### config.mk
export PLATFORM = ihp-sg13g2
export DESIGN_NAME = next_pc_unit
export DESIGN_NICKNAME = d
export VERILOG_FILES = /design/src/rtl/next_pc_unit.sv
export SDC_FILE = /design/constraint.sdc
export NUM_CORES = 1
export LEC_CHECK = 0
export BUFFER_PORTS_ARGS = -buffer_cell sg13g2_buf_4
export CAP_MARGIN = 20
export CELL_PAD_IN_SITES_DETAIL_PLACEMENT = 1
export CELL_PAD_IN_SITES_GLOBAL_PLACEMENT = 1
export CORE_ASPECT_RATIO = 0.6
export CORE_MARGIN = 17
export CORE_UTILIZATION = 34
export CTS_CLUSTER_SIZE = 7
export DETAILED_ROUTE_END_ITERATION = 8
export GPL_TIMING_DRIVEN = 0
export MAX_ROUTING_LAYER = Metal4
export PLACE_DENSITY = 0.87
export SETUP_SLACK_MARGIN = 0.4
export SYNTH_ARGS = -nofsm -noshare
export SYNTH_HDL_FRONTEND = slang
export SYNTH_SLANG_ARGS = --single-unit
### constraint.sdc
create_clock -name clk -period 1.4 [get_ports clk]
set_input_delay 0.21 -clock clk [delete_from_list [all_inputs] [get_ports clk]]
set_output_delay 0.21 -clock clk [all_outputs]
set_load 0.1 [all_outputs]
### src/rtl/next_pc_unit.sv
// ----------------------------------------------------------------------------
// next_pc_unit
//
// Fetch-stage next-PC selection and program-counter register. The next PC is
// chosen among pc+1, a branch target (bra) and a register target (raa); a
// stall input freezes all state. When the RAS_EN macro is defined a circular
// return-address stack predicts subroutine-return targets for mc==2 + ret.
// With RAS_EN undefined the stack is not built, call/ret are ignored,
// ras_empty is tied to 1 and ras_mismatch to 0.
//
// Parameters:
//   WIDTH      PC/address width in bits
//   RAS_DEPTH  RAS entries (power of two, >= 2)
//   RESET_PC   PC value loaded on reset
//
// Ports:
//   clk           system clock, all updates on the rising edge
//   rst           synchronous active-high reset (overrides everything)
//   stall         hold pc and RAS this cycle
//   mc            next-PC select: 0 = pc+1, 1/3 = bra, 2 = raa (or RAS top)
//   bra           branch target
//   raa           register-jump target
//   call          push return address (only when mc != 0)
//   ret           pop return target (only when mc == 2)
//   pc            current PC (registered)
//   pc_1          pc + 1 (combinational, wraps)
//   ras_empty     RAS holds no entries
//   ras_mismatch  one-cycle registered pulse: last popped target != raa
// ----------------------------------------------------------------------------
module next_pc_unit #(
    parameter int               WIDTH     = 32,
    parameter int               RAS_DEPTH = 4,
    parameter logic [WIDTH-1:0] RESET_PC  = {WIDTH{1'b0}}
) (
    input  logic             clk,
    input  logic             rst,
    input  logic             stall,
    input  logic [1:0]       mc,
    input  logic [WIDTH-1:0] bra,
    input  logic [WIDTH-1:0] raa,
    input  logic             call,
    input  logic             ret,
    output logic [WIDTH-1:0] pc,
    output logic [WIDTH-1:0] pc_1,
    output logic             ras_empty,
    output logic             ras_mismatch
);

    localparam logic [WIDTH-1:0] PC_ONE = {{(WIDTH-1){1'b0}}, 1'b1};

    logic [WIDTH-1:0] pc_r;
    logic [WIDTH-1:0] pc_nxt_s;
    logic [WIDTH-1:0] ras_top_s;
    logic             pop_hit_s;
    logic             mismatch_nxt_s;
    logic             mismatch_r;

    assign pc           = pc_r;
    assign pc_1         = pc_r + PC_ONE;
    assign ras_mismatch = mismatch_r;

`ifdef RAS_EN
    localparam int              PTR_W   = $clog2(RAS_DEPTH);
    localparam logic [PTR_W-1:0] PTR_ONE = {{(PTR_W-1){1'b0}}, 1'b1};
    localparam logic [PTR_W:0]   CNT_ONE = {{PTR_W{1'b0}}, 1'b1};
    localparam logic [PTR_W:0]   CNT_MAX = (PTR_W+1)'(RAS_DEPTH);

    logic [WIDTH-1:0] ras_r [RAS_DEPTH];
    logic [PTR_W-1:0] ptr_r;
    logic [PTR_W:0]   count_r;
    logic [PTR_W-1:0] ptr_nxt_s;
    logic [PTR_W:0]   count_nxt_s;
    logic [PTR_W-1:0] top_idx_s;
    logic [PTR_W-1:0] wr_idx_s;
    logic             wr_en_s;
    logic             push_req_s;
    logic             pop_req_s;

    assign top_idx_s  = ptr_r - PTR_ONE;
    assign ras_top_s  = ras_r[top_idx_s];
    assign ras_empty  = (count_r == {(PTR_W+1){1'b0}});
    assign push_req_s = call && (mc != 2'd0);
    assign pop_req_s  = ret && (mc == 2'd2);

    // RAS pointer/count update and entry write selection for this cycle
    always_comb begin
        ptr_nxt_s   = ptr_r;
        count_nxt_s = count_r;
        wr_en_s     = 1'b0;
        wr_idx_s    = ptr_r;
        pop_hit_s   = 1'b0;
        if (!stall) begin
            if (pop_req_s && !ras_empty) begin
                pop_hit_s = 1'b1;
                if (push_req_s) begin
                    // call+ret: replace the top entry in place
                    wr_en_s  = 1'b1;
                    wr_idx_s = top_idx_s;
                end else begin
                    ptr_nxt_s   = top_idx_s;
                    count_nxt_s = count_r - CNT_ONE;
                end
            end else if (push_req_s) begin
                // plain push; also covers call+ret on an empty stack
                wr_en_s   = 1'b1;
                wr_idx_s  = ptr_r;
                ptr_nxt_s = ptr_r + PTR_ONE;
                if (count_r == CNT_MAX) begin
                    count_nxt_s = count_r;   // overflow overwrites oldest
                end else begin
                    count_nxt_s = count_r + CNT_ONE;
                end
            end else begin
                ptr_nxt_s = ptr_r;
            end
        end else begin
            pop_hit_s = 1'b0;
        end
    end

    // RAS pointer and occupancy registers
    always_ff @(posedge clk) begin
        if (rst) begin
            ptr_r   <= {PTR_W{1'b0}};
            count_r <= {(PTR_W+1){1'b0}};
        end else begin
            ptr_r   <= ptr_nxt_s;
            count_r <= count_nxt_s;
        end
    end

    // RAS storage; contents are don't-care after reset, only writes are gated
    always_ff @(posedge clk) begin
        if (wr_en_s && !rst) begin
            ras_r[wr_idx_s] <= pc_1;
        end
    end
`else
    logic unused_s;

    assign ras_top_s = {WIDTH{1'b0}};
    assign pop_hit_s = 1'b0;
    assign ras_empty = 1'b1;
    assign unused_s  = ^{call, ret, (RAS_DEPTH > 1)};
`endif

    // Next-PC selection
    always_comb begin
        pc_nxt_s       = pc_1;
        mismatch_nxt_s = 1'b0;
        case (mc)
            2'd0:       pc_nxt_s = pc_1;
            2'd1, 2'd3: pc_nxt_s = bra;
            2'd2: begin
                if (pop_hit_s) begin
                    pc_nxt_s       = ras_top_s;
                    mismatch_nxt_s = (ras_top_s != raa);
                end else begin
                    pc_nxt_s = raa;
                end
            end
            default:    pc_nxt_s = pc_1;
        endcase
    end

    // Program counter and mismatch pulse registers
    always_ff @(posedge clk) begin
        if (rst) begin
            pc_r       <= RESET_PC;
            mismatch_r <= 1'b0;
        end else if (stall) begin
            pc_r       <= pc_r;
            mismatch_r <= 1'b0;
        end else begin
            pc_r       <= pc_nxt_s;
            mismatch_r <= mismatch_nxt_s;
        end
    end

endmodule

### ihp-sg13g2_excerpts/config.mk
# Some lines of ihp-sg13g2/config.mk
# A value set with ?= is a default, which the design's own settings replace.
export DONT_USE_CELLS += \
sg13g2_lgcp_1 \
sg13g2_sighold \
sg13g2_slgcp_1 \
sg13g2_dfrbp_2
export CORE_MARGIN ?= 17.5
export PLACE_DENSITY ?= 0.65
export MIN_ROUTING_LAYER    ?= Metal2
export MAX_ROUTING_LAYER    ?= Metal5
### ihp-sg13g2_excerpts/tech.lef
# Some lines of ihp-sg13g2/lef/sg13g2_tech.lef
LAYER Metal2
  TYPE ROUTING ;
  DIRECTION VERTICAL ;
  PITCH 0.48 ;
  WIDTH 0.20 ;
END Metal2
LAYER Metal3
  TYPE ROUTING ;
  DIRECTION HORIZONTAL ;
  PITCH 0.42 ;
  WIDTH 0.20 ;
END Metal3
LAYER Metal4
  TYPE ROUTING ;
  DIRECTION VERTICAL ;
  PITCH 0.48 ;
  WIDTH 0.20 ;
END Metal4
LAYER Metal5
  TYPE ROUTING ;
  DIRECTION HORIZONTAL ;
  PITCH 0.42 ;
  WIDTH 0.20 ;
END Metal5
# Some lines of ihp-sg13g2/lef/sg13g2_stdcell.lef
SITE CoreSite
  CLASS CORE ;
  SIZE 0.48 BY 3.78 ;
END CoreSite
### ihp-sg13g2_excerpts/setRC.tcl
# Some lines of ihp-sg13g2/setRC.tcl
# kohm/um and pF/um, for estimates until the routed wires are extracted.
set_layer_rc -layer Metal2 -resistance 2.53519E-03 -capacitance 1.69121E-04
set_layer_rc -layer Metal3 -resistance 1.54329E-03 -capacitance 1.82832E-04
set_layer_rc -layer Metal4 -resistance 6.31424E-04 -capacitance 1.66454E-04
set_layer_rc -layer Metal5 -resistance 6.84051E-04 -capacitance 8.57431E-05
set_wire_rc -signal -resistance 2.07259E-03 -capacitance 1.73072E-04
set_wire_rc -clock -resistance 2.48603E-03 -capacitance 1.44812E-04
### ihp-sg13g2_excerpts/cells.lib
/* An excerpt, not the whole library; the values are those that the flow read. Cells: for some kinds
   of gate, the type with the most total area after synthesis of the first run. Some cells of the
   worst setup path after layout of the first run are included. Delay tables are given for some arcs
   of that path, cut to the rows and columns near its slews and loads. Further tables are examples,
   with their first few index points only. Everything else is left out. */
/* ihp-sg13g2/lib/sg13g2_stdcell_typ_1p20V_25C.lib */
library (sg13g2_stdcell_typ_1p20V_25C) {
  delay_model : table_lookup;
  capacitive_load_unit (1,pf);
  leakage_power_unit : "1pW";
  time_unit : "1ns";
  voltage_unit : "1V";
  nom_temperature : 25;
  nom_voltage : 1.2;
  operating_conditions (sg13g2_stdcell_typ_1p20V_25C) {
    process : 1;
    temperature : 25;
    voltage : 1.2;
  }
  power_lut_template (POWER_7x7ds1) {
    variable_1 : input_transition_time;
    variable_2 : total_output_net_capacitance;
  }
  lu_table_template (TIMING_DELAY_7x7ds1) {
    variable_1 : input_net_transition;
    variable_2 : total_output_net_capacitance;
  }
  power_lut_template (passive_POWER_7x1ds1) {
    variable_1 : input_transition_time;
  }
  cell (sg13g2_and4_2) {
    area : 16.3296;
    pin (X) {
      direction : "output";
      function : "(A*B*C*D)";
      timing () {
        related_pin : "B";
        timing_sense : positive_unate;
        timing_type : combinational;
        cell_rise (TIMING_DELAY_7x7ds1) {
          index_1 ("0.0186, 0.0966, 0.174");
          index_2 ("0.001, 0.0468");
          values ( \
            "0.155848, 0.25536", \
            "0.186775, 0.286222", \
            "0.213057, 0.31363" \
          );
        }
      }
    }
    pin (A) {
      direction : "input";
      capacitance : 0.00237367;
      rise_capacitance : 0.00236495;
      fall_capacitance : 0.0023824;
    }
    pin (B) {
      direction : "input";
      capacitance : 0.00249258;
      rise_capacitance : 0.00253172;
      fall_capacitance : 0.00245345;
    }
    pin (C) {
      direction : "input";
      capacitance : 0.00249039;
      rise_capacitance : 0.00253879;
      fall_capacitance : 0.00244199;
    }
    pin (D) {
      direction : "input";
      capacitance : 0.0024971;
      rise_capacitance : 0.00255491;
      fall_capacitance : 0.00243929;
    }
  }
  cell (sg13g2_buf_1) {
    area : 7.2576;
    pin (X) {
      direction : "output";
      function : "A";
      timing () {
        related_pin : "A";
        timing_sense : positive_unate;
        timing_type : combinational;
        cell_fall (TIMING_DELAY_7x7ds1) {
          index_1 ("0.0186, 0.0966, 0.174");
          index_2 ("0.001, 0.0234");
          values ( \
            "0.0526983, 0.107891", \
            "0.0854813, 0.142136", \
            "0.105421, 0.163464" \
          );
        }
      }
    }
    pin (A) {
      direction : "input";
      capacitance : 0.00226339;
      rise_capacitance : 0.00229273;
      fall_capacitance : 0.00223405;
    }
  }
  cell (sg13g2_dfrbpq_1) {
    area : 48.9888;
    cell_leakage_power : 510.516;
    pin (Q) {
      direction : "output";
      function : "IQ";
    }
    pin (CLK) {
      direction : "input";
      capacitance : 0.00276968;
      rise_capacitance : 0.00296935;
      fall_capacitance : 0.00253673;
      internal_power () {
        rise_power (passive_POWER_7x1ds1) {
          index_1 ("0.0186, 0.0966, 0.174");
          values ( \
            "0.0110468, 0.0106605, 0.0106869" \
          );
        }
      }
    }
    pin (D) {
      direction : "input";
      capacitance : 0.00141962;
      rise_capacitance : 0.00140953;
      fall_capacitance : 0.00142972;
    }
    pin (RESET_B) {
      direction : "input";
      capacitance : 0.00508666;
      rise_capacitance : 0.00509659;
      fall_capacitance : 0.00507838;
    }
    ff (IQ,IQN) {
      clear : "RESET_B'";
      clocked_on : "CLK";
      next_state : "D";
    }
  }
  cell (sg13g2_dfrbpq_2) {
    area : 50.8032;
    pin (Q) {
      direction : "output";
      function : "IQ";
      timing () {
        related_pin : "CLK";
        timing_sense : non_unate;
        timing_type : rising_edge;
        cell_rise (TIMING_DELAY_7x7ds1) {
          index_1 ("0.0186, 0.0966");
          index_2 ("0.001, 0.0468");
          values ( \
            "0.167479, 0.239245", \
            "0.205028, 0.276785" \
          );
        }
      }
    }
    pin (CLK) {
      direction : "input";
      capacitance : 0.00277906;
      rise_capacitance : 0.00297907;
      fall_capacitance : 0.00254571;
    }
    pin (D) {
      direction : "input";
      capacitance : 0.00142328;
      rise_capacitance : 0.00141333;
      fall_capacitance : 0.00143324;
    }
    pin (RESET_B) {
      direction : "input";
      capacitance : 0.00513072;
      rise_capacitance : 0.00514108;
      fall_capacitance : 0.00512209;
    }
    ff (IQ,IQN) {
      clear : "RESET_B'";
      clocked_on : "CLK";
      next_state : "D";
    }
  }
  cell (sg13g2_nand4_1) {
    area : 10.8864;
    cell_leakage_power : 91.5718;
    pin (Y) {
      direction : "output";
      function : "!(A*B*C*D)";
      timing () {
        related_pin : "A";
        timing_sense : negative_unate;
        timing_type : combinational;
        cell_fall (TIMING_DELAY_7x7ds1) {
          index_1 ("0.0186, 0.0966, 0.174");
          index_2 ("0.001, 0.0234");
          values ( \
            "0.0571422, 0.23621", \
            "0.0832838, 0.269501", \
            "0.101703, 0.302745" \
          );
        }
      }
    }
    pin (A) {
      direction : "input";
      capacitance : 0.00287103;
      rise_capacitance : 0.00290247;
      fall_capacitance : 0.00283958;
    }
    pin (B) {
      direction : "input";
      capacitance : 0.00301034;
      rise_capacitance : 0.00310698;
      fall_capacitance : 0.00291369;
    }
    pin (C) {
      direction : "input";
      capacitance : 0.00302907;
      rise_capacitance : 0.00313842;
      fall_capacitance : 0.00291972;
    }
    pin (D) {
      direction : "input";
      capacitance : 0.00299934;
      rise_capacitance : 0.00312127;
      fall_capacitance : 0.00287742;
    }
  }
  cell (sg13g2_xnor2_1) {
    area : 14.5152;
    cell_leakage_power : 194.767;
    pin (Y) {
      direction : "output";
      function : "!(A^B)";
      internal_power () {
        related_pin : "B";
        rise_power (POWER_7x7ds1) {
          index_1 ("0.0186, 0.0966, 0.174");
          index_2 ("0.001, 0.0234");
          values ( \
            "0.00795466, 0.0079216", \
            "0.00761747, 0.00777512", \
            "0.00762305, 0.00778906" \
          );
        }
      }
    }
    pin (A) {
      direction : "input";
      capacitance : 0.00562179;
      rise_capacitance : 0.00565498;
      fall_capacitance : 0.0055886;
    }
    pin (B) {
      direction : "input";
      capacitance : 0.00508831;
      rise_capacitance : 0.00510961;
      fall_capacitance : 0.00506701;
    }
  }
}
Word-level counts from Yosys, hierarchy flattened
Cells that the tools add are included.
Operators by class
  add/subtract/negate cells: 1
  multipliers: 0
  divide/modulo/power cells: 0
  magnitude comparators: 0
  eq/ne operators: 3
  shift-type cells: 0
  muxes and demuxes: 1
  bitwise logic cells: 0
  reduce and logical (&&, ||, !) cells: 2
Operator list (number)
  case mux 32 bit (3 select lines): 1
  adder 32 x 1 -> 32 bit (second input constant): 1
  == test 2 bit (second input constant): 2
  == test 2 x 1 -> 1 bit (second input constant): 1
  logical NOT 2 bit: 1
  OR reduction 2 bit: 1
Storage, ports and cells
  register bits after elaboration: 32
  bits in latches: 0
  bits in writable memories: 0
  bits in read-only memories: 0
  input port bits: 71
  memories kept: 0

Depth between registers and ports, before layout
Gate-level depths: netlist of the first run.
  depth after elaboration: 3
  depth in mapped cells: 8
  depth with buffers taken out: 5

Worst setup path after synthesis of the first run
No wires, ideal clock.
  path type: register -> output
  start: register pc_r[1], in the netlist pc[1]
  end: output port pc_1[30]
  arrival: 2.042 ns
  required time: 1.190 ns
  slack: -0.852 ns
  stages on the path, launching flop included: 8
  buffers on the path: 2
  path through: dfrbpq_1 > buf_8 > and4_1 > buf_4 > nand3_1 > nor4_2 > nand4_1 > xnor2_1
Between the ends
  cells in the longest elaborated chain, start to end: 1
Ends and longest elaborated chain
  from (decl): line 51  | logic [WIDTH-1:0] pc_r;
  from (signal assigned): line 172  | pc_r <= pc_r;
  from (signal assigned): line 175  | pc_r <= pc_nxt_s;
  adder 32 x 1 -> 32 bit: line 59  | assign pc_1 = pc_r + PC_ONE;
  to (decl): line 44  | output logic [WIDTH-1:0] pc_1,
Every way passes these cells.

Worst setup path after layout of the first run
  start: register pc_r[1], in the netlist pc[1]
  end: register pc_r[27], in the netlist pc[27]
Between the ends
  cells in the longest elaborated chain, start to end: 2
Ends and longest elaborated chain
  adder 32 x 1 -> 32 bit: line 59
  case mux 32 bit (3 select lines): line 151  | case (mc)
Every way passes these cells.
A chain may end at the register's enable or synchronous reset.

The excerpt's cells in the synthesized netlist of the first run
Cells by type
  dfrbpq_1: number 32, area 1567.6 sq um
  xnor2_1: number 25, area 362.9 sq um
  nand4_1: number 27, area 293.9 sq um
  buf_1: number 28, area 203.2 sq um
  and4_2: number 1, area 16.3 sq um
  types not in the excerpt (28): number 286, area 2996.7 sq um
  all cells: number 399, area 5440.7 sq um

Cell delays on the worst setup path of the routed design of the first run
Loads are pin plus wire capacitance. Wire resistance can move a delay away from a plain table lookup.
Launch
  path type: register -> register
  clock arrival at the launching flip-flop: 0.1738 ns
Arcs
  dfrbpq_2: pins CLK->Q, transitions rise->rise, wire delay to the input 0.0000 ns, input slew 0.0281 ns, load capacitance 0.0206 pF, arc delay 0.2024 ns
  buf_8: pins A->X, transitions rise->rise, wire delay to the input 0.0005 ns, input slew 0.0539 ns, load capacitance 0.0319 pF, arc delay 0.0850 ns
  and4_1: pins B->X, transitions rise->rise, wire delay to the input 0.0007 ns, input slew 0.0299 ns, load capacitance 0.0132 pF, arc delay 0.1769 ns
  buf_8: pins A->X, transitions rise->rise, wire delay to the input 0.0002 ns, input slew 0.0761 ns, load capacitance 0.0231 pF, arc delay 0.0924 ns
  buf_16: pins A->X, transitions rise->rise, wire delay to the input 0.0004 ns, input slew 0.0271 ns, load capacitance 0.0156 pF, arc delay 0.0630 ns
  and4_2: pins B->X, transitions rise->rise, wire delay to the input 0.0001 ns, input slew 0.0183 ns, load capacitance 0.0218 pF, arc delay 0.2006 ns
  buf_8: pins A->X, transitions rise->rise, wire delay to the input 0.0006 ns, input slew 0.0772 ns, load capacitance 0.0415 pF, arc delay 0.0998 ns
  buf_16: pins A->X, transitions rise->rise, wire delay to the input 0.0014 ns, input slew 0.0352 ns, load capacitance 0.0378 pF, arc delay 0.0711 ns
  nand3_1: pins A->Y, transitions rise->fall, wire delay to the input 0.0006 ns, input slew 0.0237 ns, load capacitance 0.0103 pF, arc delay 0.1027 ns
  buf_1: pins A->X, transitions fall->fall, wire delay to the input 0.0001 ns, input slew 0.1134 ns, load capacitance 0.0074 pF, arc delay 0.1061 ns
  buf_1: pins A->X, transitions fall->fall, wire delay to the input 0.0001 ns, input slew 0.0346 ns, load capacitance 0.0038 pF, arc delay 0.0663 ns
  buf_1: pins A->X, transitions fall->fall, wire delay to the input 0.0000 ns, input slew 0.0223 ns, load capacitance 0.0097 pF, arc delay 0.0757 ns
  buf_2: pins A->X, transitions fall->fall, wire delay to the input 0.0002 ns, input slew 0.0389 ns, load capacitance 0.0152 pF, arc delay 0.0895 ns
  buf_1: pins A->X, transitions fall->fall, wire delay to the input 0.0004 ns, input slew 0.0356 ns, load capacitance 0.0049 pF, arc delay 0.0694 ns
  buf_2: pins A->X, transitions fall->fall, wire delay to the input 0.0000 ns, input slew 0.0252 ns, load capacitance 0.0173 pF, arc delay 0.0858 ns
  nand4_1: pins A->Y, transitions fall->rise, wire delay to the input 0.0005 ns, input slew 0.0384 ns, load capacitance 0.0038 pF, arc delay 0.0422 ns
  nand4_1: pins A->Y, transitions rise->fall, wire delay to the input 0.0000 ns, input slew 0.0642 ns, load capacitance 0.0082 pF, arc delay 0.1315 ns
At the end point
  arrival: 1.9403 ns
  required time: 1.4258 ns
  slack: -0.5146 ns

==> results of run 1 <==
[cell usage in the layout, fill, tap and decap left out, types with 23 or more instances in the layout]
master    instances
buf_8            70
buf_2            40
o21ai_1          27
tiehi            33
buf_4           112
xnor2_1          25
a21oi_1          23
buf_1            99
dfrbpq_2         25
nand4_1          27
[per-stage QoR]
step	std cells	hold WS (ns)	cell area [sq um]	TNS (ns)
floorplan	431	0.355	5890	-15.63
global route	711	0.280	10200	-20.09
global placement	560	0.322	7760	-4.25
finish	711	0.275	10200	-16.02
detailed placement	588	0.343	7960	-15.32
CTS	669	0.261	9490	-8.10
[critical path: stages (launching register included)]
cell	delay, ns
dfrbpq_2	0.20
buf_8	0.08
and4_1	0.18
buf_8	0.09
buf_16	0.06
and4_2	0.20
buf_8	0.10
buf_16	0.07
nand3_1	0.10
buf_1	0.11
buf_1	0.07
buf_1	0.08
buf_2	0.09
buf_1	0.07
buf_2	0.09
nand4_1	0.04
nand4_1	0.13
[worst max-delay path by stage]
stage / to / from / cells past startpoint / slack, ns
global route: pc[27] / pc[1] / 16 / -0.58
floorplan: pc_1[23] / pc[0] / 5 / -0.65
CTS: pc_1[27] / pc[0] / 10 / -0.36
detailed placement: pc_1[27] / pc[1] / 10 / -0.66
finish: pc[27] / pc[1] / 16 / -0.51
global placement: pc_1[23] / pc[0] / 6 / -0.35
[cell type report]
cell class | instances | area (sq um) | area share [%]
multi-input cells | 296 | 3370 | 33.1
tie cells | 34 | 247 | 2.42
plain buffers | 52 | 697 | 6.83
flip-flops and latches | 32 | 1610 | 15.8
repair buffers | 268 | 3930 | 38.5
inverters | 17 | 111 | 1.08
clock buffers | 12 | 234 | 2.29
[power by group]
group          total [uW]  switching (uW)  internal [uW]
combinational        1320             816            504
clock                 824             328            496
sequential           1380            52.9           1320
[kinds of logic (layout without fill, tap and decap cells)]
group | count (synthesis) | count (layout) | share of synthesized area, %
compound gates | 98 | 98 | 18.8
xor+xnor | 31 | 31 | 8.27
buf+inv | 69 | 349 | 12.2
flops | 32 | 32 | 28.8
mux | 9 | 9 | 3.00
other cells | 2 | 34 | 0.267
simple gates | 158 | 158 | 28.7
[routing by layer]
metal | track usage [%] | up-vias | wire length, um
Metal5 | - | - | 0
Metal4 | 1.26 | 0 | 3460
Metal3 | 20.9 | 481 | 13200
Metal2 | 31.7 | 2399 | 13400
Metal1 | - | 2050 | -
[repair_timing]
action | CTS | global route
endpoints found under the setup margin | 63 | 64
resized for setup | 117 | 53
setup buffers | 69 | 42
pin swaps | 50 | 32
==> flow_metrics.py, run 1 <==
metrics = {
    "floorplanning": {
        "dieArea_sq_mm": 0.0260,
        "die_h_um": 132,
        "well_tap_count": 0,
        "pin_count": 137,
        "rows": 25,
        "initial_core_util_pct": 35.4,
        "die-width_um": 197,
        "coreArea_sq_mm": 0.0154,
    },
    "sta": {
        "slew-limit-headroom_pct": 83.9,
        "rsz0062_at_grt": "yes",
        "setup_slack_ns": -0.515,
        "hold_violations": 0,
        "fin_crit_sh_pct": 137,
        "drv_fanout": 0,
        "slew_viol_final": 0,
        "period_minus_slack_ns": 1.91,
        "setup_viol": 59,
        "finClkSkew_ns": 0.00462,
        "worst_pin_slew_ns": 0.403,
        "fmax_ghz": 0.522,
    },
    "synthesis": {
        "syn_inst": 399,
        "synth-main-ff-cell": "dfrbpq_1",
        "syn_area_sq_mm": 0.00544,
        "synth_top_cells_by_count": "32 x a21oi_1, 32 x dfrbpq_1, 28 x buf_1",
        "synth.avg_cell_area_sq_um": 13.6,
        "yosys_warnings": 1,
        "yosysTopAreaCellShare_pct": 28.8,
        "synth_area_leaders": "dfrbpq_1 29%, xnor2_1 6.7%, nand4_1 5.4%",
        "yosys.area.top_type": "dfrbpq_1",
        "ys_types": 33,
        "ys_seq_area_share_pct": 28.8,
        "ys_ff_latch": 32,
    },
    "cts": {
        "clk_pin_slew_ns": 0.03,
        "clock-root-buffer": "buf_8",
        "ctsHoldBuffers": 0,
        "cts_buffer_depth": 2,
        "cts_made_buffers": 9,
        "clk_latency_ns": 0.18,
        "htree_levels": 3,
        "cts_tree": "done",
        "cts_sinks": 32,
    },
    "placed_design": {
        "io_buffers": 129,
        "routabilityCongestion": 0.684,
        "pre_cts_ws_ns": -0.662,
        "dp_hpwl_um": 17400,
    },
    "critical_path": {
        "cp-end-kind": "register",
        "rr_worst_depth": 16,
        "cp.required_ns": 1.43,
        "crit_type": "reg -> reg",
        "ff2ff_setup_slack_ns": -0.51,
        "r2r_start": "pc[1]",
        "start_kind": "register",
        "r2r-end": "pc[27]",
        "cp_max_fo": 6,
        "cp_data_arrival_time_ns": 1.94,
    },
    "routing": {
        "antenna_left": 0,
        "wl_um": 30100,
        "drc": 0,
        "drt_iter0_markers": 464,
        "first_pass_iters": 5,
        "via_count": 4930,
        "viasPerCell": 6.93,
        "wl_per_cell_um": 42.4,
    },
    "final_layout": {
        "areaGrowthSynthToFinish_pct": 87.5,
        "num_antenna_cells": 0,
        "nFillCells": 1039,
        "post-route-util_pct": 66.3,
        "layout.nets": 781,
        "largest_register_ffs": 32,
        "drive_above_1_share_pct": 41.5,
    },
    "grt": {
        "grtUsageTotal_pct": 18.2,
        "grt_pass1_wl_um": 37600,
        "grt_pass1_vias": 4469,
        "grt_max_degree": 9,
        "antenna_found_initial": 0,
        "gr-total-overflow": 0,
    },
    "hold_path": {
        "hold-path-endpoint": "pc[8]",
        "worstHoldStart": "bra[8]",
        "holdPathStages": 3,
        "hp-class": "in -> reg",
    },
    "run": {
        "maxCapViolCount": 0,
    },
    "power": {
        "p_leak_uw": 0.350,
        "p_total_uw": 3520,
        "pwr_density_cell_mw_per_mm2": 345,
        "vdd_drop_max_mv": 10.1,
    },
    "outcome": {
        "violations": "setup timing",
        "status": "complete, but fails checks",
    },
}
(Power assumes the default switching activity.)
==> run 2: changes to the inputs <==
ABC_AREA = 1   (was unset)
CORE_UTILIZATION = 31   (was 34)
PLACE_DENSITY = 0.88   (was 0.87)
==> run 2 against run 1 <==
Compared with the run above: global-route usage decreased by 3.0 points; hold slack got worse by 0.090 ns; largest cell class unchanged; combinational power decreased by 14%; sequential power about the same; largest power group unchanged; the run still ends with setup timing unresolved.
==> flow_metrics.py, run 2 <==
metrics = {
    "floorplanning": {
        "die_h_um": 121,
        "rows": 22,
        "dieArea_sq_mm": 0.0217,
        "initial_core_util_pct": 32.6,
        "die-width_um": 179,
        "pin_count": 137,
        "well_tap_count": 0,
        "coreArea_sq_mm": 0.0120,
    },
    "synthesis": {
        "syn_inst": 269,
        "yosysTopAreaCellShare_pct": 40.0,
        "synth_area_leaders": "dfrbpq_1 40%, a221oi_1 20%, xnor2_1 7.4%",
        "yosys.area.top_type": "dfrbpq_1",
        "yosys_warnings": 1,
        "synth-main-ff-cell": "dfrbpq_1",
        "synth.avg_cell_area_sq_um": 14.6,
        "ys_ff_latch": 32,
        "synth_top_cells_by_count": "53 x a221oi_1, 38 x nand2_1, 33 x inv_1",
        "syn_area_sq_mm": 0.00392,
        "ys_types": 22,
        "synth.most_common_cell": "a221oi_1",
        "ys_seq_area_share_pct": 40.0,
    },
    "sta": {
        "setup_slack_ns": -1.23,
        "slew-limit-headroom_pct": 89.7,
        "final.setup.tns_ns": -44.13,
        "worst_pin_slew_ns": 0.258,
        "holdWs_ns": 0.185,
        "period_minus_slack_ns": 2.63,
        "fmax_ghz": 0.380,
        "drv_fanout": 0,
        "hold_violations": 0,
        "rsz0062_at_grt": "yes",
        "setup_viol": 53,
        "slew_viol_final": 0,
        "fin_crit_sh_pct": 188,
        "finClkSkew_ns": 0.00314,
    },
    "routing": {
        "wl_per_cell_um": 35.9,
        "dr_wl_metal3_um": 8980,
        "drt_iter0_markers": 225,
        "antenna_left": 0,
        "drc": 0,
        "wl_um": 19700,
        "metal4_length_um": 1160,
        "viasPerCell": 5.97,
        "wl_metal2_um": 9540,
        "first_pass_iters": 4,
        "via_count": 3269,
    },
    "cts": {
        "htree_levels": 3,
        "clock-root-buffer": "buf_8",
        "cts_buffer_depth": 2,
        "cts_made_buffers": 9,
        "cts_tree": "done",
        "clk_latency_ns": 0.17,
        "cts_sinks": 32,
        "clk_pin_slew_ns": 0.03,
    },
    "grt": {
        "grt_pass1_wl_um": 25300,
        "antenna_found_initial": 0,
        "grt_pass1_vias": 3200,
        "grt_max_degree": 9,
        "gr-total-overflow": 0,
        "grtUsageTotal_pct": 15.2,
    },
    "final_layout": {
        "areaGrowthSynthToFinish_pct": 95.5,
        "most-common-layout-cells": "99 x buf_4, 92 x buf_1, 53 x a221oi_1, 43 x buf_8, 33 x tiehi",
        "nFillCells": 833,
        "drive_above_1_share_pct": 44.2,
        "largest_register_ffs": 32,
        "num_antenna_cells": 0,
        "layout.nets": 615,
        "post-route-util_pct": 63.7,
        "mostFrequentLayoutCell": "buf_4",
    },
    "critical_path": {
        "cp-end-kind": "output pin",
        "critPathTopFamily": "buffers and inverters",
        "crit_type": "reg -> out",
        "ff2ff_setup_slack_ns": -1.22,
        "rr_worst_depth": 29,
        "startpoint": "pc[3]",
        "cp_cell_sequence": "inv_2 -> nor3_2 -> nand4_1 -> nor3_2 -> buf_2 -> buf_2 -> buf_1 -> buf_1 -> buf_1 -> buf_1 -> buf_2 -> buf_2 -> buf_2 -> buf_1 -> buf_1 -> buf_1 -> buf_2 -> inv_2 -> nor2_2 -> inv_2 -> nor2_2 -> nand2b_1 -> xnor2_1 -> buf_8",
        "cp_slowest_cell": "dfrbpq_2",
        "cpPeakStageDelay_ns": 0.22,
        "cp.required_ns": 1.19,
        "crit_buf_inv": 17,
        "crit_end": "pc_1[13]",
        "cp_data_arrival_time_ns": 2.42,
        "start_kind": "register",
        "path_depth": 24,
        "r2r_start": "pc[3]",
        "cp_max_fo": 3,
        "r2r-end": "pc[12]",
        "crit_path_frequent_cell": "buf_1",
    },
    "run": {
        "maxCapViolCount": 0,
    },
    "outcome": {
        "status": "complete, but fails checks",
        "violations": "setup timing",
    },
    "placed_design": {
        "dp_hpwl_um": 13100,
        "routabilityCongestion": 0.758,
        "io_buffers": 130,
    },
    "power": {
        "pwr_density_cell_mw_per_mm2": 435,
        "vdd_drop_max_mv": 12.8,
        "p_leak_uw": 0.278,
    },
    "hold_path": {
        "hp-class": "in -> reg",
    },
}
==> run 2: layout make-up <==
type	count	area, sq um	area share, %
inverter	33	196	2.56
multi-input combinational	182	2180	28.5
clock buffer	15	256	3.34
timing repair buffer	232	3040	39.8
tie	34	247	3.22
sequential	32	1580	20.6
buffer	20	154	2.01
==> run 2: cell families after synthesis <==
kind of cell    Yosys count  synth area share (%)
simple gates             83                  17.8
xor+xnor                 21                  7.79
buf+inv                  53                  8.48
other cells               2                 0.371
compound gates           78                  25.5
flops                    32                  40.0
==> run 2: worst min path at each step <==
stage                start  endpoint  slack, ns  cells after the start
global placement    pc[13]    pc[13]       0.34                      2
CTS                    rst    pc[19]       0.17                      2
detailed placement  pc[23]    pc[23]       0.34                      2
finish                 rst    pc[21]       0.18                      2
floorplan              rst    pc[19]       0.27                      1
global route           rst    pc[19]       0.18                      2
==> run 2: routing by layer <==
| layer | share of wire [%] | up-vias | global-route usage, % |
|---|---|---|---|
| Metal1 | - | 1522 | - |
| Metal2 | 48 | 1601 | 25.9 |
| Metal3 | 46 | 146 | 18.1 |
| Metal4 | 5.9 | 0 | 0.835 |
| Metal5 | 0 | - | - |
==> run 2: what timing repair did <==
item | 4_1_cts | 5_1_grt
hold buffers | 0 | 0
setup buffers | 49 | 34
pin swaps | 28 | 45
gates resized for setup | 47 | 65
endpoints found under the setup margin | 62 | 64
==> run 2: through the flow <==
stage          worst slack [ns]  power [uW]  cell area (sq um)  instances
5_1_grt                   -1.41        3430               7650        548
3_3_place_gp              -1.59        2310               6080        431
6_report                  -1.23        3330               7650        548
3_5_place_dp              -1.72        2340               6220        450
2_1_floorplan             -1.61        1980               4190        301
4_1_cts                   -1.17        3240               7160        514
==> run 2: where the power goes <==
group | total, uW | internal (uW) | switching (uW)
registers | 1360 | 1320 | 48.1
clock network | 827 | 520 | 308
logic | 1140 | 390 | 751
total | 3330 | 2230 | 1110
==> run 3: changes to the inputs <==
--- a/config.mk
+++ b/config.mk
@@ -16,5 +16,4 @@
 export CTS_CLUSTER_SIZE = 7
 export DETAILED_ROUTE_END_ITERATION = 8
-export GPL_TIMING_DRIVEN = 0
 export MAX_ROUTING_LAYER = Metal4
 export PLACE_DENSITY = 0.88
==> constraint.sdc (replaced) <==
create_clock -name clk -period 1.4 [get_ports clk]
set_input_delay 0.21 -clock clk [delete_from_list [all_inputs] [get_ports clk]]
set_output_delay 0.21 -clock clk [all_outputs]
set_load 0.05 [all_outputs]
==> run 3 against run 2 <==
Compared with the run above: the flow still finishes with violations (setup timing); critical path depth decreased by 4; non-clock buffer count increased by 70; critical endpoint is now pc[30]; largest cell class unchanged; flip-flop and latch count unchanged; die area unchanged; sequential power about the same; critical path type is now reg -> reg.
==> flow_metrics.py, run 3 (same netlist as run 2, synthesis figures left out) <==
metrics = {
    "outcome": {
        "status": "complete, but fails checks",
        "violations": "setup timing",
    },
    "grt": {
        "antenna_found_initial": 0,
        "grtUsageTotal_pct": 17.7,
        "grt_pass1_vias": 3758,
        "grt_max_degree": 9,
        "gr-total-overflow": 0,
        "grt_pass1_wl_um": 30000,
    },
    "routing": {
        "drt_iter0_markers": 407,
        "wl_um": 23200,
        "routed.top_layer": "Metal4",
        "dr_wl_metal3_um": 9510,
        "metal4_length_um": 2010,
        "wl_per_cell_um": 37.4,
        "antenna_left": 0,
        "via_count": 3864,
        "drc": 0,
        "viasPerCell": 6.24,
        "first_pass_iters": 4,
        "wl_metal2_um": 11600,
    },
    "power": {
        "p_sw_share_pct": 29.4,
        "switching_power_uw": 935,
        "pwr_density_cell_mw_per_mm2": 383,
        "p_leak_uw": 0.232,
        "internal-power_uw": 2250,
        "p_clk_share_pct": 27.1,
        "p_seq_share_pct": 42.5,
        "p_comb_share_pct": 30.4,
        "vdd_drop_max_mv": 5.26,
    },
    "final_layout": {
        "nFillCells": 833,
        "num_antenna_cells": 0,
        "instances_no_fill": 619,
        "mostFrequentLayoutCell": "buf_1",
        "largest_register_ffs": 32,
        "drive_above_1_share_pct": 42.0,
        "areaGrowthSynthToFinish_pct": 112,
        "layout.nets": 685,
        "most-common-layout-cells": "152 x buf_1, 103 x buf_4, 53 x a221oi_1, 50 x buf_8",
    },
    "cts": {
        "cts_buffer_depth": 2,
        "clk_pin_slew_ns": 0.03,
        "cts_tree": "done",
        "clk_latency_ns": 0.18,
        "cts_made_buffers": 9,
        "cts_sinks": 32,
        "htree_levels": 3,
        "clock-root-buffer": "buf_8",
    },
    "critical_path": {
        "path_depth": 20,
        "cpPeakStageDelay_ns": 0.24,
        "cp_max_fo": 4,
        "crit_path_frequent_cell": "buf_1",
        "crit_buf_inv": 7,
        "start_kind": "register",
        "rr_worst_depth": 20,
        "cp-end-kind": "register",
        "crit_type": "reg -> reg",
        "cp_cell_sequence": "nand2_2 -> nor3_2 -> nand4_1 -> nor3_2 -> nand4_1 -> buf_2 -> nor3_2 -> nand4_1 -> nor3_2 -> nand3_1 -> nor3_2 -> nand2_2 -> buf_1 -> buf_1 -> buf_1 -> buf_1 -> buf_1 -> buf_1 -> nand3_1 -> a21oi_2",
        "critPathTopFamily": "simple AND/OR/NAND/NOR gates",
        "cp_data_arrival_time_ns": 2.69,
        "cp.required_ns": 1.45,
        "cp_slowest_cell": "nand4_1",
    },
    "placed_design": {
        "routabilityCongestion": 0.769,
        "placed_cells_incl_taps": 501,
        "dp_hpwl_um": 13100,
        "io_buffers": 132,
    },
    "sta": {
        "fmax_ghz": 0.380,
        "slew-limit-headroom_pct": 88.6,
        "fin_crit_sh_pct": 188,
        "hold_violations": 0,
        "setup_viol": 54,
        "period_minus_slack_ns": 2.63,
        "rsz0062_at_grt": "yes",
        "drv_fanout": 0,
        "holdWs_ns": 0.303,
        "finClkSkew_ns": 0.00536,
        "slew_viol_final": 0,
        "worst_pin_slew_ns": 0.287,
        "setup_slack_ns": -1.23,
    },
    "floorplanning": {
        "well_tap_count": 0,
        "pin_count": 137,
        "coreArea_sq_mm": 0.0120,
        "die_h_um": 121,
        "dieArea_sq_mm": 0.0217,
        "die-width_um": 179,
        "initial_core_util_pct": 32.6,
        "rows": 22,
    },
    "hold_path": {
        "holdPathStages": 3,
        "hp-class": "in -> reg",
    },
    "run": {
        "maxCapViolCount": 0,
    },
}
## run 3: metal layers
| metal | up-vias | GRT usage (%) |
|---|---|---|
| Metal3 | 281 | 20.0 |
| Metal2 | 1919 | 31.7 |
| Metal5 | - | - |
| Metal1 | 1664 | - |
| Metal4 | 0 | 0.599 |
## run 3: worst reg2reg max path: stages (launching register included)
cell and delay [ns]:
dfrbpq_2 0.20, nand2_2 0.06, nor3_2 0.10, nand4_1 0.18, nor3_2 0.18, nand4_1 0.14, buf_2 0.12, nor3_2 0.10
nand4_1 0.24, nor3_2 0.15, nand3_1 0.17, nor3_2 0.20, nand2_2 0.12, buf_1 0.10, buf_1 0.07, buf_1 0.07
buf_1 0.07, buf_1 0.07, buf_1 0.07, nand3_1 0.05, a21oi_2 0.07
## run 3: power groups by stage
| stage | clock network (uW) | registers (uW) | logic [uW] |
|---|---|---|---|
| 3_5_place_dp | 0 | 1350 | 774 |
| 2_1_floorplan | 0 | 1460 | 279 |
| 4_1_cts | 826 | 1340 | 881 |
| 6_report | 863 | 1350 | 966 |
| 5_1_grt | 908 | 1360 | 1010 |
| 3_3_place_gp | 0 | 1350 | 756 |
## run 3: per-stage QoR
stage	setup TNS (ns)	util, %	total power [uW]	cell area, sq um	setup slack (ns)
floorplan	-30.87	-	1740	4190	-1.17
global placement	-12.45	55.2	2110	6640	-0.585
detailed placement	-16.13	55.2	2130	6640	-0.715
CTS	-28.99	65.7	3050	7900	-0.887
global route	-52.49	69.2	3270	8320	-1.41
finish	-44.15	69.2	3180	8320	-1.23
## run 3: worst paths after layout
kind                 from      to  slack (ns)
setup reg to reg    pc[0]  pc[30]       -1.23
hold reg to reg    pc[31]  pc[31]        0.39
hold / removal    raa[27]  pc[27]        0.30
setup / recovery    pc[0]  pc[30]       -1.23
## run 3: cell type report
class                      count  area [sq um]  share of cell area, %
multi-input combinational    182          2210                   26.6
sequential                    32          1570                   18.9
timing repair buffer         322          3810                   45.9
inverter                      33           203                   2.44
clock buffer                  16           263                   3.16
tie                           34           247                   2.97
## run 3: timing repair
item,CTS,global route
pin swaps,31,31
setup endpoints to repair,59,63
hold buffers,0,0
setup buffers,81,21
cloned,0,0
gates resized for setup,76,56
